## src/rtl/sort_job_controller_if.sv

```systemverilog
// Handshake, engine and memory-port signals of the sort job controller.
// The controller takes the master view; the host/engine/memory side takes the slave view.
interface sort_job_controller_if #(
  parameter int N     = 1024,
  parameter int LOG2N = 10,
  parameter int W     = 8
) ();

  logic             cmd_valid;
  logic [LOG2N:0]   cmd_len;
  logic             cmd_ready;

  logic             in_valid;
  logic [W-1:0]     in_data;
  logic             in_ready;

  logic             out_valid;
  logic [W-1:0]     out_data;
  logic             out_ready;

  logic             sort_start;
  logic             sort_done;
  logic             eng_own;

  logic             mem_we;
  logic [LOG2N-1:0] mem_addr;
  logic [W-1:0]     mem_wdata;
  logic [W-1:0]     mem_rdata;

  logic             job_done;
  logic             cmd_err;
  logic             busy;

  modport master (
    input  cmd_valid, cmd_len, in_valid, in_data, out_ready, sort_done, mem_rdata,
    output cmd_ready, in_ready, out_valid, out_data, sort_start, eng_own,
           mem_we, mem_addr, mem_wdata, job_done, cmd_err, busy
  );

  modport slave (
    output cmd_valid, cmd_len, in_valid, in_data, out_ready, sort_done, mem_rdata,
    input  cmd_ready, in_ready, out_valid, out_data, sort_start, eng_own,
           mem_we, mem_addr, mem_wdata, job_done, cmd_err, busy
  );

endinterface

```

## src/rtl/sort_job_controller.sv

```systemverilog
// Runs one sort job: load elements into the shared memory, hand it to the merge-sort
// engine, reclaim it on sort_done and stream the sorted elements back out.
module sort_job_controller #(
  parameter int N     = 1024,
  parameter int LOG2N = 10,
  parameter int W     = 8
) (
  input  logic                  clock,
  input  logic                  reset,
  sort_job_controller_if.master bus
);

  typedef enum logic [2:0] {IDLE, LOAD, KICK, SORT, RD, OUT} state_e;

  localparam logic [LOG2N:0] MAX_LEN = (LOG2N + 1)'(N);
  localparam logic [LOG2N:0] ONE     = (LOG2N + 1)'(1);

  state_e         state_q, state_d;
  logic [LOG2N:0] len_q, len_d;
  logic [LOG2N:0] ptr_q, ptr_d;
  logic [W-1:0]   out_data_q, out_data_d;
  logic           job_done_q, job_done_d;
  logic           cmd_err_q, cmd_err_d;
  logic           sort_start_q, eng_own_q, out_valid_q, busy_q;
  logic           last_elem;

  // ptr and len carry one extra bit so a full-depth job never wraps.
  assign last_elem = (ptr_q == len_q - ONE);

  // NOTE: every variable gets its default before the case so no path leaves one
  // unassigned; an incomplete assignment here would infer a latch.
  always_comb begin
    state_d    = state_q;
    len_d      = len_q;
    ptr_d      = ptr_q;
    out_data_d = out_data_q;
    job_done_d = 1'b0;
    cmd_err_d  = 1'b0;

    unique case (state_q)
      IDLE: begin
        if (bus.cmd_valid) begin
          if (bus.cmd_len > MAX_LEN) begin
            cmd_err_d = 1'b1;
          end else if (bus.cmd_len == '0) begin
            job_done_d = 1'b1;
          end else begin
            len_d   = bus.cmd_len;
            ptr_d   = '0;
            state_d = LOAD;
          end
        end
      end
      LOAD: begin
        if (bus.in_valid) begin
          ptr_d = ptr_q + ONE;
          if (last_elem) state_d = KICK;
        end
      end
      KICK: state_d = SORT;
      SORT: begin
        if (bus.sort_done) begin
          ptr_d   = '0;
          state_d = RD;
        end
      end
      RD: begin
        out_data_d = bus.mem_rdata;
        state_d    = OUT;
      end
      OUT: begin
        if (bus.out_ready) begin
          if (last_elem) begin
            job_done_d = 1'b1;
            state_d    = IDLE;
          end else begin
            ptr_d   = ptr_q + ONE;
            state_d = RD;
          end
        end
      end
      default: state_d = IDLE;
    endcase
  end

  // NOTE: state is updated with non-blocking assignments so every register samples
  // pre-edge values; registered outputs are decoded from state_d to line up with state_q.
  always_ff @(posedge clock) begin
    if (reset) begin
      state_q      <= IDLE;
      len_q        <= '0;
      ptr_q        <= '0;
      out_data_q   <= '0;
      job_done_q   <= 1'b0;
      cmd_err_q    <= 1'b0;
      sort_start_q <= 1'b0;
      eng_own_q    <= 1'b0;
      out_valid_q  <= 1'b0;
      busy_q       <= 1'b0;
    end else begin
      state_q      <= state_d;
      len_q        <= len_d;
      ptr_q        <= ptr_d;
      out_data_q   <= out_data_d;
      job_done_q   <= job_done_d;
      cmd_err_q    <= cmd_err_d;
      sort_start_q <= (state_d == KICK);
      eng_own_q    <= (state_d == KICK) || (state_d == SORT);
      out_valid_q  <= (state_d == OUT);
      busy_q       <= (state_d != IDLE);
    end
  end

  assign bus.cmd_ready  = (state_q == IDLE);
  assign bus.in_ready   = (state_q == LOAD);
  assign bus.mem_we     = bus.in_ready && bus.in_valid;
  assign bus.mem_wdata  = bus.mem_we ? bus.in_data : '0;
  assign bus.mem_addr   = ptr_q[LOG2N-1:0];
  assign bus.out_valid  = out_valid_q;
  assign bus.out_data   = out_data_q;
  assign bus.sort_start = sort_start_q;
  assign bus.eng_own    = eng_own_q;
  assign bus.job_done   = job_done_q;
  assign bus.cmd_err    = cmd_err_q;
  assign bus.busy       = busy_q;

endmodule

```

## src/flat_wrapper.sv

```systemverilog
// flat-port wrapper written by rule: the top's interface ports become plain ports
module sort_job_controller_flat 
#(
  parameter int N     = 1024,
  parameter int LOG2N = 10,
  parameter int W     = 8
)
  (clock, reset, bus_cmd_valid, bus_cmd_len, bus_in_valid, bus_in_data, bus_out_ready, bus_sort_done, bus_mem_rdata, bus_cmd_ready, bus_in_ready, bus_out_valid, bus_out_data, bus_sort_start, bus_eng_own, bus_mem_we, bus_mem_addr, bus_mem_wdata, bus_job_done, bus_cmd_err, bus_busy);
  sort_job_controller_if #(.N(N), .LOG2N(LOG2N), .W(W)) bus_i ();
  input  logic clock;
  input  logic reset;
  input wire logic [$bits(bus_i.cmd_valid)-1:0] bus_cmd_valid;
  input wire logic [$bits(bus_i.cmd_len)-1:0] bus_cmd_len;
  input wire logic [$bits(bus_i.in_valid)-1:0] bus_in_valid;
  input wire logic [$bits(bus_i.in_data)-1:0] bus_in_data;
  input wire logic [$bits(bus_i.out_ready)-1:0] bus_out_ready;
  input wire logic [$bits(bus_i.sort_done)-1:0] bus_sort_done;
  input wire logic [$bits(bus_i.mem_rdata)-1:0] bus_mem_rdata;
  output wire logic [$bits(bus_i.cmd_ready)-1:0] bus_cmd_ready;
  output wire logic [$bits(bus_i.in_ready)-1:0] bus_in_ready;
  output wire logic [$bits(bus_i.out_valid)-1:0] bus_out_valid;
  output wire logic [$bits(bus_i.out_data)-1:0] bus_out_data;
  output wire logic [$bits(bus_i.sort_start)-1:0] bus_sort_start;
  output wire logic [$bits(bus_i.eng_own)-1:0] bus_eng_own;
  output wire logic [$bits(bus_i.mem_we)-1:0] bus_mem_we;
  output wire logic [$bits(bus_i.mem_addr)-1:0] bus_mem_addr;
  output wire logic [$bits(bus_i.mem_wdata)-1:0] bus_mem_wdata;
  output wire logic [$bits(bus_i.job_done)-1:0] bus_job_done;
  output wire logic [$bits(bus_i.cmd_err)-1:0] bus_cmd_err;
  output wire logic [$bits(bus_i.busy)-1:0] bus_busy;
  assign bus_i.cmd_valid = bus_cmd_valid;
  assign bus_i.cmd_len = bus_cmd_len;
  assign bus_i.in_valid = bus_in_valid;
  assign bus_i.in_data = bus_in_data;
  assign bus_i.out_ready = bus_out_ready;
  assign bus_i.sort_done = bus_sort_done;
  assign bus_i.mem_rdata = bus_mem_rdata;
  assign bus_cmd_ready = bus_i.cmd_ready;
  assign bus_in_ready = bus_i.in_ready;
  assign bus_out_valid = bus_i.out_valid;
  assign bus_out_data = bus_i.out_data;
  assign bus_sort_start = bus_i.sort_start;
  assign bus_eng_own = bus_i.eng_own;
  assign bus_mem_we = bus_i.mem_we;
  assign bus_mem_addr = bus_i.mem_addr;
  assign bus_mem_wdata = bus_i.mem_wdata;
  assign bus_job_done = bus_i.job_done;
  assign bus_cmd_err = bus_i.cmd_err;
  assign bus_busy = bus_i.busy;
  sort_job_controller #(.N(N), .LOG2N(LOG2N), .W(W)) u_core (.clock(clock), .reset(reset), .bus(bus_i));
endmodule
```

## config.mk

```make
export PLATFORM = asap7
export DESIGN_NAME = sort_job_controller_flat
export DESIGN_NICKNAME = d
export VERILOG_FILES = /design/src/rtl/sort_job_controller_if.sv /design/src/rtl/sort_job_controller.sv /design/src/flat_wrapper.sv
export SDC_FILE = /design/constraint.sdc
export NUM_CORES = 1
export LEC_CHECK = 0
export ABC_AREA = 1
export ABC_CLOCK_PERIOD_IN_PS = 320
export CORE_MARGIN = 1
export CORE_UTILIZATION = 30
export CORNER = TC
export CTS_CLUSTER_DIAMETER = 50
export DETAILED_ROUTE_END_ITERATION = 16
export DONT_BUFFER_PORTS = 1
export SLEW_MARGIN = 20
export SYNTH_ARGS = -nofsm -noshare
export SYNTH_HDL_FRONTEND = slang
export SYNTH_SLANG_ARGS = --single-unit
```

## constraint.sdc

```tcl
# times in ps, capacitances in fF
create_clock -name clock -period 320 [get_ports clock]
set_clock_uncertainty 5 [all_clocks]
set_input_delay 48 -clock clock [delete_from_list [all_inputs] [get_ports clock]]
set_output_delay 48 -clock clock [all_outputs]
set_load 5 [all_outputs]
```

# After elaboration in Yosys (flattened, before gate mapping)
# Index checks and enable logic that the tools add are counted.
classes:
  bitwise: 4
  n_mux: 25
  reduce_logical: 9
  eq_ne: 16
  order_cmp: 1
  addsub: 2
ops:
  columns: ["operator", "count"]
  rows:
  - ["11-bit two-way mux", 7]
  - ["11-bit case mux with 4 select lines", 1]
  - ["3-bit two-way mux", 8]
  - ["3-bit case mux with 6 select lines", 1]
  - ["2-bit != test (second input constant)", 7]
  - ["3-bit by 2-bit == test with 1-bit output (second input constant)", 4]
  - ["11-bit by 1-bit adder with 11-bit output (second input constant)", 1]
  - ["11-bit == test", 1]
  - ["11-bit greater-than comparator (second input constant)", 1]
  - ["11-bit logical NOT", 1]
  - ["11-bit by 1-bit subtractor with 11-bit output (second input constant)", 1]
  - ["3-bit == test (second input constant)", 3]
  - ["8-bit two-way mux", 1]
  - ["8-bit AND reduction", 1]
  - ["1-bit two-way mux", 6]
  - ["1-bit inverter", 4]
  - ["4-bit AND reduction", 1]
  - ["4-bit nonzero test", 1]
  - ["3-bit by 1-bit == test with 1-bit output (second input constant)", 1]
  - ["3-bit logical NOT", 1]
  - ["3-bit nonzero test", 1]
  - ["3-bit OR reduction", 1]
  - ["1-bit case mux with 2 select lines", 1]
  - ["1-bit logical AND", 1]
  - ["1-bit logical OR", 1]
totals:
  word_cells: 67
  in_bits: 33
  regBits: 39

# Depth between registers and ports, before layout
# Gate-level depths: netlist (run 1).
depth:
  ltp_word: 7
  depth_mapped: 14

# Worst setup path after synthesis (run 1)
# Ideal clock, no wire load.
synth_timing:
  kind: "register to register"
  startpoint: "register u_core.len_q[0]"
  endpoint: "register u_core.ptr_q[4]"
  synth_period_minus_slack_ps: 353.2
  slack_ps: -33.2
  path_stages_with_launch: 14
  arrival_time_ps: 327.9
  cell_sequence: "DFFHQNx1 BUFx6f NAND2x2 NOR2x2 NAND3x2 NOR2x2 NAND2x1 AOI21x1 NAND3x1 NOR2x1 AOI21x1 BUFx6f NOR2x1 NOR2x2"
synth_between:
  elab_chain_len: 4
synth_lines:
  columns: ["element", "line_no", "source"]
  rows:
  - ["start, declared", "sort_job_controller.sv:19", "logic [LOG2N:0] len_q, len_d;"]
  - ["start signal, assigned", "sort_job_controller.sv:102", "len_q <= len_d;"]
  - ["11-bit by 1-bit subtractor with 11-bit output", "sort_job_controller.sv:28", "assign last_elem = (ptr_q == len_q - ONE);"]
  - ["11-bit == test", "sort_job_controller.sv:28", null]
  - ["2-bit != test (no source line)", null, null]
  - ["8-bit AND reduction (no source line)", null, null]
  - ["end signal, assigned", "sort_job_controller.sv:103", "ptr_q <= ptr_d;"]
  - ["end, declared", "sort_job_controller.sv:20", "logic [LOG2N:0] ptr_q, ptr_d;"]
# No other way between the ends.
# A chain may end at the register's enable or synchronous reset.

# Worst setup path after layout (run 1)
layout_timing:
  startpoint: "register u_core.len_q[0]"
  endpoint: "register u_core.ptr_q[6]"
# The elaborated chain is that of the path after synthesis.

==> flow_summary.ini, run 1 <==
[run_status]
status = finished, violations left
failed_checks = negative setup slack

[job]
cap_violations = 0

[worst_setup_path]
critPathLaunchType = flop
path_class = flop to flop
path_max_fanout = 5
cp-end-kind = flop
critical_path_arrival_ps = 382
required_ps = 361

[pwr]
p_per_area_mw_per_mm2 = 8608
ir_worst_vdd_v = 0.001894
p_leak_nw = 49.82
power_uw = 464.1

[floorplanning]
rows = 44
die_h_um = 13.96
die_w_um = 13.96
io_pins = 68
core_um2 = 141.8
start_util_pct = 30.29
dieArea_um2 = 195.0

[logic_synthesis]
yosysWarnings = 1
ys_async_sr_fraction_pct = 0
avgSynthCellArea_um2 = 0.1142
synth.top_cell.area_share_pct = 25.81
synth_area_leader_cell = DFFHQNx1
synth_nets = 409
yosys-top-cells-area = DFFHQNx1 26%, NOR2x1 9.8%, NAND2x1 8.1%
synthesis.area_um2 = 42.94
synth_top_flop_cell = DFFHQNx1
synth_seq_cells = 38
synth_cells = 376
yosysSeqAreaShare_pct = 25.81
synth.distinct_cells = 25

[routing]
drt-m2-wl_um = 320
viasPerCell = 5.838
vias = 3170
drtIter0Drc = 38
routedWlPerCell_um = 1.630
dr_wl_m4_um = 71
m3_length_um = 440
drt_first_pass_iters = 4
postRouteAntennaNets = 0
routed_wirelength_um = 885
drc = 0

[timing]
hold_viol = 0
finalCritPeriodShare_pct = 106.6
setup_viol_count_final = 15
tns_ps = -240.8
fmax_mhz = 2932
drv_slew = 0
fin_crit_ps = 341.0
worstMarginPinSlew_ps = 84.13
rsz0062_at_grt = yes
worst_slack_ps = -21.04
relSlewSlack_pct = 73.71

[cts]
clock_sinks = 38
cts_made_buffers = 5
clock_path_buffers = 2
worstSkewPairLatency_ps = 58
clk_pin_slew_ps = 24
h-tree-depth = 2
root_buffer = BUFx4
cts_tree = built

[final_layout]
area_growth_pct = 25.57
final_nets = 487
diodes = 0
fin_area_um2 = 53.92
drive_gt1_share_pct = 43.52
post-route-util_pct = 38.03

[global_routing]
grt_max_degree = 27
grt_pass1_wl_mm = 1.459
grt_use_total_pct = 5.754
first_global_vias = 3227
overflow = 0

[place]
portBuffers = 0
globalplace.congestion = 0.5836
post_dp_cell_area_um2 = 49.72
dp_hpwl_um = 725.8
place_ws_ps = -26.54

[min_path]
hp-class = input port to flop
## synthesized netlist by cell type, types with 2 or more instances
master,instances
NAND2x1,40
NOR2x1,48
OR2x2,2
BUFx2,23
XOR2x2,6
BUFx6f,4
OA211x2,11
AO21x1,8
DFFHQNx1,38
INVx2,9
NAND3x1,10
AOI21x1,20
BUFx3,2
AND3x1,25
AND2x2,12
NOR2x2,10
OAI21x1,26
OA21x2,24
NAND2x2,2
NOR3x1,6
INVx1,46
## cell type report
class / instances / area [µm²]
fill: 668 / 87.86
multi-input combinational: 254 / 27.82
sequential: 38 / 11.08
timing repair buffer: 100 / 9.142
tap: 88 / 2.566
inverter: 55 / 2.552
clock buffer: 5 / 0.5103
clock inverter: 3 / 0.2479
## worst max-delay path: stages (launching register included)
cell and delay (ps):
DFFHQNx1 69, NAND2x2 27, NOR2x2 24, BUFx6f 27, NOR2x1 13, OAI21x1 13, NAND2x1 17, AOI21x1 16
NAND3x1 23, NOR2x1 18, AOI21x1 22, BUFx6f 27, NOR2x1 13, NOR2x1 13
## layout by cell type (no fill, tap or decap), types with 2 or more instances in the layout
cell	count
AND2x2	11
AND3x1	23
AO21x1	8
AOI21x1	20
BUFx2	21
BUFx3	67
BUFx4	5
BUFx6f	12
DFFHQNx1	38
INVx1	45
INVx2	10
INVx3	2
NAND2x1	36
NAND2x2	6
NAND3x1	9
NAND3x2	2
NOR2x1	46
NOR2x2	12
NOR3x1	4
NOR3x2	2
OA211x2	11
OA21x2	24
OAI21x1	26
OR2x2	2
XOR2x2	6
## where the power goes
part / leakage [nW] / total (mW) / internal [mW] / switching (mW)
clock network: 0.878 / 0.0862 / 0.0329 / 0.0533
registers: 8.45 / 0.160 / 0.151 / 0.00872
logic: 40.5 / 0.218 / 0.0981 / 0.120
## through the flow
| step | instances | hold slack, ps |
|---|---|---|
| finish | 543 | 2.480 |
| global placement | 507 | 38.59 |
| global route | 543 | 1.189 |
| detailed placement | 507 | 39.01 |
| CTS | 542 | 1.722 |
| floorplan | 376 | 53.84 |
## timing repair
item / CTS / global route
endpoints found under the hold margin: 23 / 0
setup buffers: 5 / 1
pin swaps: 13 / 4
endpoints found under the setup margin: 24 / 26
gates resized for setup: 15 / 4
hold buffers: 21 / 0
gates cloned: 1 / 0
## path summary, 6_finish.rpt
check	from	endpoint	slack (ps)	depth (start not counted)
worst max register to register	u_core.len_q[0]	u_core.ptr_q[6]	-21	13
worst max-delay path	u_core.len_q[0]	u_core.ptr_q[6]	-21	13
worst min register to register	u_core.len_q[10]	u_core.len_q[10]	80	2
worst min-delay path	bus_cmd_len[10]	u_core.bus.cmd_err	2	2
## sequential cells by signal, summed over array words and instances, names as in the netlist
| name | flops |
|---|---|
| u_core.len_q | 11 |
| u_core.ptr_q | 11 |
| u_core.bus.out_data | 8 |
| u_core.state_q | 2 |
| u_core.bus.busy | 1 |
| u_core.bus.cmd_err | 1 |
| u_core.bus.eng_own | 1 |
| u_core.bus.job_done | 1 |
| u_core.bus.out_valid | 1 |
| u_core.bus.sort_start | 1 |
## per-layer routing
metal,up-vias,share of wire (%),GRT usage (%)
M1,1342,-,-
M2,1651,36,11.20
M3,123,50,12.20
M4,54,8.0,2.512
M5,0,5.9,1.941
M6,0,0,0
M7,-,0,0
## kinds of logic (layout without fill, tap and decap cells)
logic type,after synthesis,after routing,synth area share (%)
and+or+nand+nor,157,157,36.84
xor gates and xnor gates,7,7,2.615
DFF,38,38,25.81
AOI/OAI and AO/OA,90,90,23.16
buffers and inverters,84,163,11.58
Note: power is estimated with default switching activity, not from simulation.
==> inputs of run 2 (changes only) <==
--- a/config.mk
+++ b/config.mk
@@ -13,6 +13,7 @@
 export CTS_CLUSTER_DIAMETER = 50
 export DETAILED_ROUTE_END_ITERATION = 16
 export DONT_BUFFER_PORTS = 1
+export SKIP_CTS_REPAIR_TIMING = 1
 export SLEW_MARGIN = 20
 export SYNTH_ARGS = -nofsm -noshare
 export SYNTH_HDL_FRONTEND = slang
==> run 2 against run 1 <==
The run still ends with negative setup slack unresolved. Largest cell class unchanged. Final cell count shrank 0.18%. Register-to-register slack got worse by 4 ps. Cell area down 1.2%. Wire length down 1.0%. Global-route usage down 0.23 points. Critical path depth did not move.
==> flow_summary.ini, run 2 (same netlist as run 1, synthesis figures left out) <==
[cts]
root_buffer = BUFx4
worstSkewPairLatency_ps = 57
cts_tree = built
clock_sinks = 38
h-tree-depth = 2
clk_pin_slew_ps = 24
cts_made_buffers = 5
clock_path_buffers = 2

[worst_setup_path]
cp-end-kind = flop
path_max_fanout = 7
critPathLaunchType = flop
path_class = flop to flop
required_ps = 361
critical_path_arrival_ps = 386

[timing]
tns_ps = -312.3
rsz0062_at_grt = yes
hold_viol = 0
fmax_mhz = 2901
fin_crit_ps = 344.7
worst_slack_ps = -24.70
whs_ps = 2.204
setup_viol_count_final = 16
relSlewSlack_pct = 73.09
drv_slew = 0
finalCritPeriodShare_pct = 107.7
worstMarginPinSlew_ps = 86.12

[global_routing]
use_m2_pct = 10.66
grt_max_degree = 27
grt_pass1_wl_mm = 1.395
m4_usage_pct = 2.553
overflow = 0
first_global_vias = 3092
global_route.usage.m3_pct = 11.67
top_usage_layer = M3
grt_use_total_pct = 5.527

[place]
dp_cells = 507
post_dp_cell_area_um2 = 49.72
globalplace.congestion = 0.5836
place_ws_ps = -26.54
portBuffers = 0
dp_hpwl_um = 725.8

[floorplanning]
start_util_pct = 30.29
die_w_um = 13.96
rows = 44
core_um2 = 141.8
io_pins = 68
dieArea_um2 = 195.0
die_h_um = 13.96

[final_layout]
multi_input_area_um2 = 27.50
nFillCells = 670
diodes = 0
area_growth_pct = 24.04
post-route-util_pct = 37.57
seqCellArea_um2 = 11.08
final_cells = 542
final_common_cell = BUFx3
fin_area_um2 = 53.26
final_nets = 486
drive_gt1_share_pct = 42.73
final_cell_mix = 70 x BUFx3, 46 x INVx1, 45 x NOR2x1

[routing]
drc = 0
drt_first_pass_iters = 4
routed_wirelength_um = 876
postRouteAntennaNets = 0
vias = 3144
drtIter0Drc = 60
viasPerCell = 5.801
routedWlPerCell_um = 1.616

[run_status]
failed_checks = negative setup slack
status = finished, violations left

[pwr]
p_leak_nw = 48.97
p_per_area_mw_per_mm2 = 8561
ir_worst_vdd_v = 0.001906
power_uw = 456.0

[job]
cap_violations = 0

[min_path]
hp-class = input port to flop
-- run 2: area by class of cell --
cell class,count,share of cell area (%)
multi-input combinational,254,51.63
inverter,55,4.763
tap,88,4.818
sequential,38,20.80
clock inverter,3,0.4654
timing repair buffer,99,16.56
clock buffer,5,0.9581
-- run 2: worst paths after layout --
path                     from                  to  slack, ps  cells after the start
max           u_core.len_q[1]     u_core.ptr_q[1]        -25                     13
min reg2reg  u_core.len_q[10]    u_core.len_q[10]         81                      2
max reg2reg   u_core.len_q[1]     u_core.ptr_q[1]        -25                     13
min           bus_cmd_len[10]  u_core.bus.cmd_err          2                      2
-- run 2: per-layer routing --
| layer | vias to the layer above | routed length [µm] |
|---|---|---|
| M7 | - | 0 |
| M6 | 0 | 0 |
| M5 | 0 | 51 |
| M4 | 54 | 70 |
| M3 | 108 | 433 |
| M2 | 1640 | 320 |
| M1 | 1342 | - |
-- run 2: critical path, stage by stage (launching register included) --
cell,delay [ps]
DFFHQNx1,69
NAND2x2,27
NOR2x2,28
NAND3x2,34
BUFx3,25
AOI21x1,10
NOR2x1,14
NAND2x1,14
NOR2x1,15
NAND3x1,15
OAI21x1,22
BUFx6f,25
OAI21x1,15
NOR2x2,12
-- run 2: power by group --
part	total [mW]	internal [mW]	switching, mW
Clock	0.0863	0.0329	0.0533
Combinational	0.210	0.0933	0.116
Sequential	0.160	0.151	0.00873
==> inputs of run 3 (changes only) <==
--- a/config.mk
+++ b/config.mk
@@ -6,7 +6,7 @@
 export NUM_CORES = 1
 export LEC_CHECK = 0
 export ABC_AREA = 1
-export ABC_CLOCK_PERIOD_IN_PS = 320
+export ABC_CLOCK_PERIOD_IN_PS = 410
 export CORE_MARGIN = 1
 export CORE_UTILIZATION = 30
 export CORNER = TC
==> constraint.sdc (replaced) <==
# times in ps, capacitances in fF
create_clock -name clock -period 410 [get_ports clock]
set_clock_uncertainty 5 [all_clocks]
set_input_delay 61.5 -clock clock [delete_from_list [all_inputs] [get_ports clock]]
set_output_delay 61.5 -clock clock [all_outputs]
set_load 5 [all_outputs]
==> run 3 against run 2 <==
The run now ends clean. Hold slack improved by 9.8 ps. Clock power decreased by 21%. Cell area decreased by 15%. Final cell count decreased by 14%. Non-clock buffer count decreased by 78. Fmax decreased by 8.4%. Register-to-register slack improved by 59 ps. Via count decreased by 9.4%. First-iteration DRC count increased by 10%. Largest cell class unchanged. Largest power group is now registers. Highest routed layer unchanged.
==> flow_summary.ini, run 3 (same netlist as run 1, synthesis figures left out) <==
[worst_setup_path]
cp_slowest_cell = DFFHQNx1
path_class = flop to flop
path_max_fanout = 11
cp-end-kind = flop
r2r_slack_ps = 34
critical_path_arrival_ps = 416
critPathLaunchType = flop
cp_top_family = simple AND/OR/NAND/NOR gates
r2r_start = u_core.len_q[1]
reg2reg_depth = 13
path_cells = BUFx3 -> AND2x2 -> NAND2x1 -> NAND2x1 -> XOR2x2 -> NAND2x1 -> NOR2x1 -> NAND3x1 -> NOR2x1 -> AOI21x1 -> BUFx3 -> NOR2x1 -> NOR2x2
required_ps = 450
r2r-end = u_core.ptr_q[7]
cpPeakStageDelay_ps = 66
cp_num_buf_inv = 2

[cts]
cts_made_buffers = 5
clock_path_buffers = 2
h-tree-depth = 2
worstSkewPairLatency_ps = 58
clock_sinks = 38
cts_tree = built
root_buffer = BUFx4
clk_pin_slew_ps = 25

[pwr]
p_comb_share_pct = 38.7
p_leak_nw = 36.75
p_clk_share_pct = 21.4
p_per_area_mw_per_mm2 = 6978
p_seq_share_pct = 39.9
p_switching_uw = 131.0
swShare_pct = 41.21
ir_worst_vdd_v = 0.001633
p_int_uw = 186.8

[routing]
viasPerCell = 6.138
drt_first_pass_iters = 2
vias = 2848
postRouteAntennaNets = 0
routed_wirelength_um = 843
routedWlPerCell_um = 1.817
drc = 0
drtIter0Drc = 66

[floorplanning]
start_util_pct = 30.29
rows = 44
die_h_um = 13.96
core_um2 = 141.8
die_w_um = 13.96
io_pins = 68
dieArea_um2 = 195.0

[final_layout]
post-route-util_pct = 32.12
final_common_cell = NOR2x1
diodes = 0
area_growth_pct = 6.044
final_cell_mix = 48 x NOR2x1, 46 x INVx1, 40 x NAND2x1
nFillCells = 678
final_nets = 408
drive_gt1_share_pct = 28.46

[global_routing]
overflow = 0
grt_max_degree = 27
grt_use_total_pct = 5.450
grt_pass1_wl_mm = 1.354
first_global_vias = 2851

[timing]
finalCritPeriodShare_pct = 91.74
worstMarginPinSlew_ps = 121.6
rsz0062_at_grt = no
relSlewSlack_pct = 62.00
tns_ps = 0
fmax_mhz = 2659
setup_viol_count_final = 0
drv_slew = 0
fin_crit_ps = 376.1
hold_viol = 0

[min_path]
hold_start = bus_cmd_len[2]
holdPathEnd = u_core.len_q[2]
min_path_cells = 1
hp-class = input port to flop

[job]
cap_violations = 0

[run_status]
status = finished clean

[place]
globalplace.congestion = 0.5660
dp_hpwl_um = 686.5
portBuffers = 0
run 3: cell count changes in the layout (fill, tap and decap cells not counted), sizes merged:
cell,delta
BUF,-78
run 3: routing by layer:
| metal | wire length [µm] | part of all wire, % | GRT usage (%) |
|---|---|---|---|
| M6 | 0 | 0 | 0 |
| M3 | 405 | 48 | 11.06 |
| M2 | 304 | 36 | 10.47 |
| M5 | 55 | 6.5 | 2.133 |
| M4 | 78 | 9.3 | 2.900 |
| M7 | 0 | 0 | 0 |
run 3: power groups by stage:
stage	logic [mW]	registers (mW)	clock network (mW)
floorplan	0.121	0.128	0
detailed placement	0.122	0.132	0
global placement	0.121	0.131	0
global route	0.129	0.127	0.0731
finish	0.123	0.127	0.0680
CTS	0.122	0.127	0.0695
run 3: how the worst max path moves through the flow:
stage / to / slack (ps) / cells after the start / startpoint
after floorplan: u_core.ptr_q[4] / 57 / 13 / u_core.len_q[0]
after global placement: u_core.ptr_q[2] / 35 / 13 / u_core.len_q[1]
after detailed placement: u_core.ptr_q[4] / 31 / 13 / u_core.len_q[1]
after CTS: u_core.ptr_q[7] / 31 / 13 / u_core.len_q[1]
after global routing: u_core.ptr_q[7] / 16 / 13 / u_core.len_q[1]
final: u_core.ptr_q[7] / 34 / 13 / u_core.len_q[1]
run 3: final cells by class:
type | instances | area [µm²] | area share (%)
clock buffers | 5 | 0.5103 | 1.121
flip-flops and latches | 38 | 11.08 | 24.34
inverters | 55 | 2.537 | 5.572
clock inverters | 3 | 0.2479 | 0.5443
multi-input cells | 254 | 26.89 | 59.05
repair buffers | 21 | 1.706 | 3.746
well taps | 88 | 2.566 | 5.636
run 3: worst reg2reg max path, stage by stage, from the launching register on:
cell      delay (ps)
DFFHQNx1          66
BUFx3             35
AND2x2            29
NAND2x1           21
NAND2x1           21
XOR2x2            30
NAND2x1           15
NOR2x1            15
NAND3x1           20
NOR2x1            19
AOI21x1           15
BUFx3             36
NOR2x1            25
NOR2x2            12
run 3: metrics by stage:
stage / hold slack (ps) / instances / area (µm²) / worst slack [ps] / power [mW]
2_1_floorplan: 67.34 / 376 / 42.94 / 56.77 / 0.2486
5_1_grt: 8.266 / 464 / 45.53 / 16.48 / 0.3299
3_5_place_dp: 52.20 / 447 / 44.12 / 30.70 / 0.2535
3_3_place_gp: 52.19 / 447 / 44.12 / 34.50 / 0.2522
6_report: 11.99 / 464 / 45.53 / 33.86 / 0.3178
4_1_cts: -14.24 / 455 / 44.88 / 31.42 / 0.3185
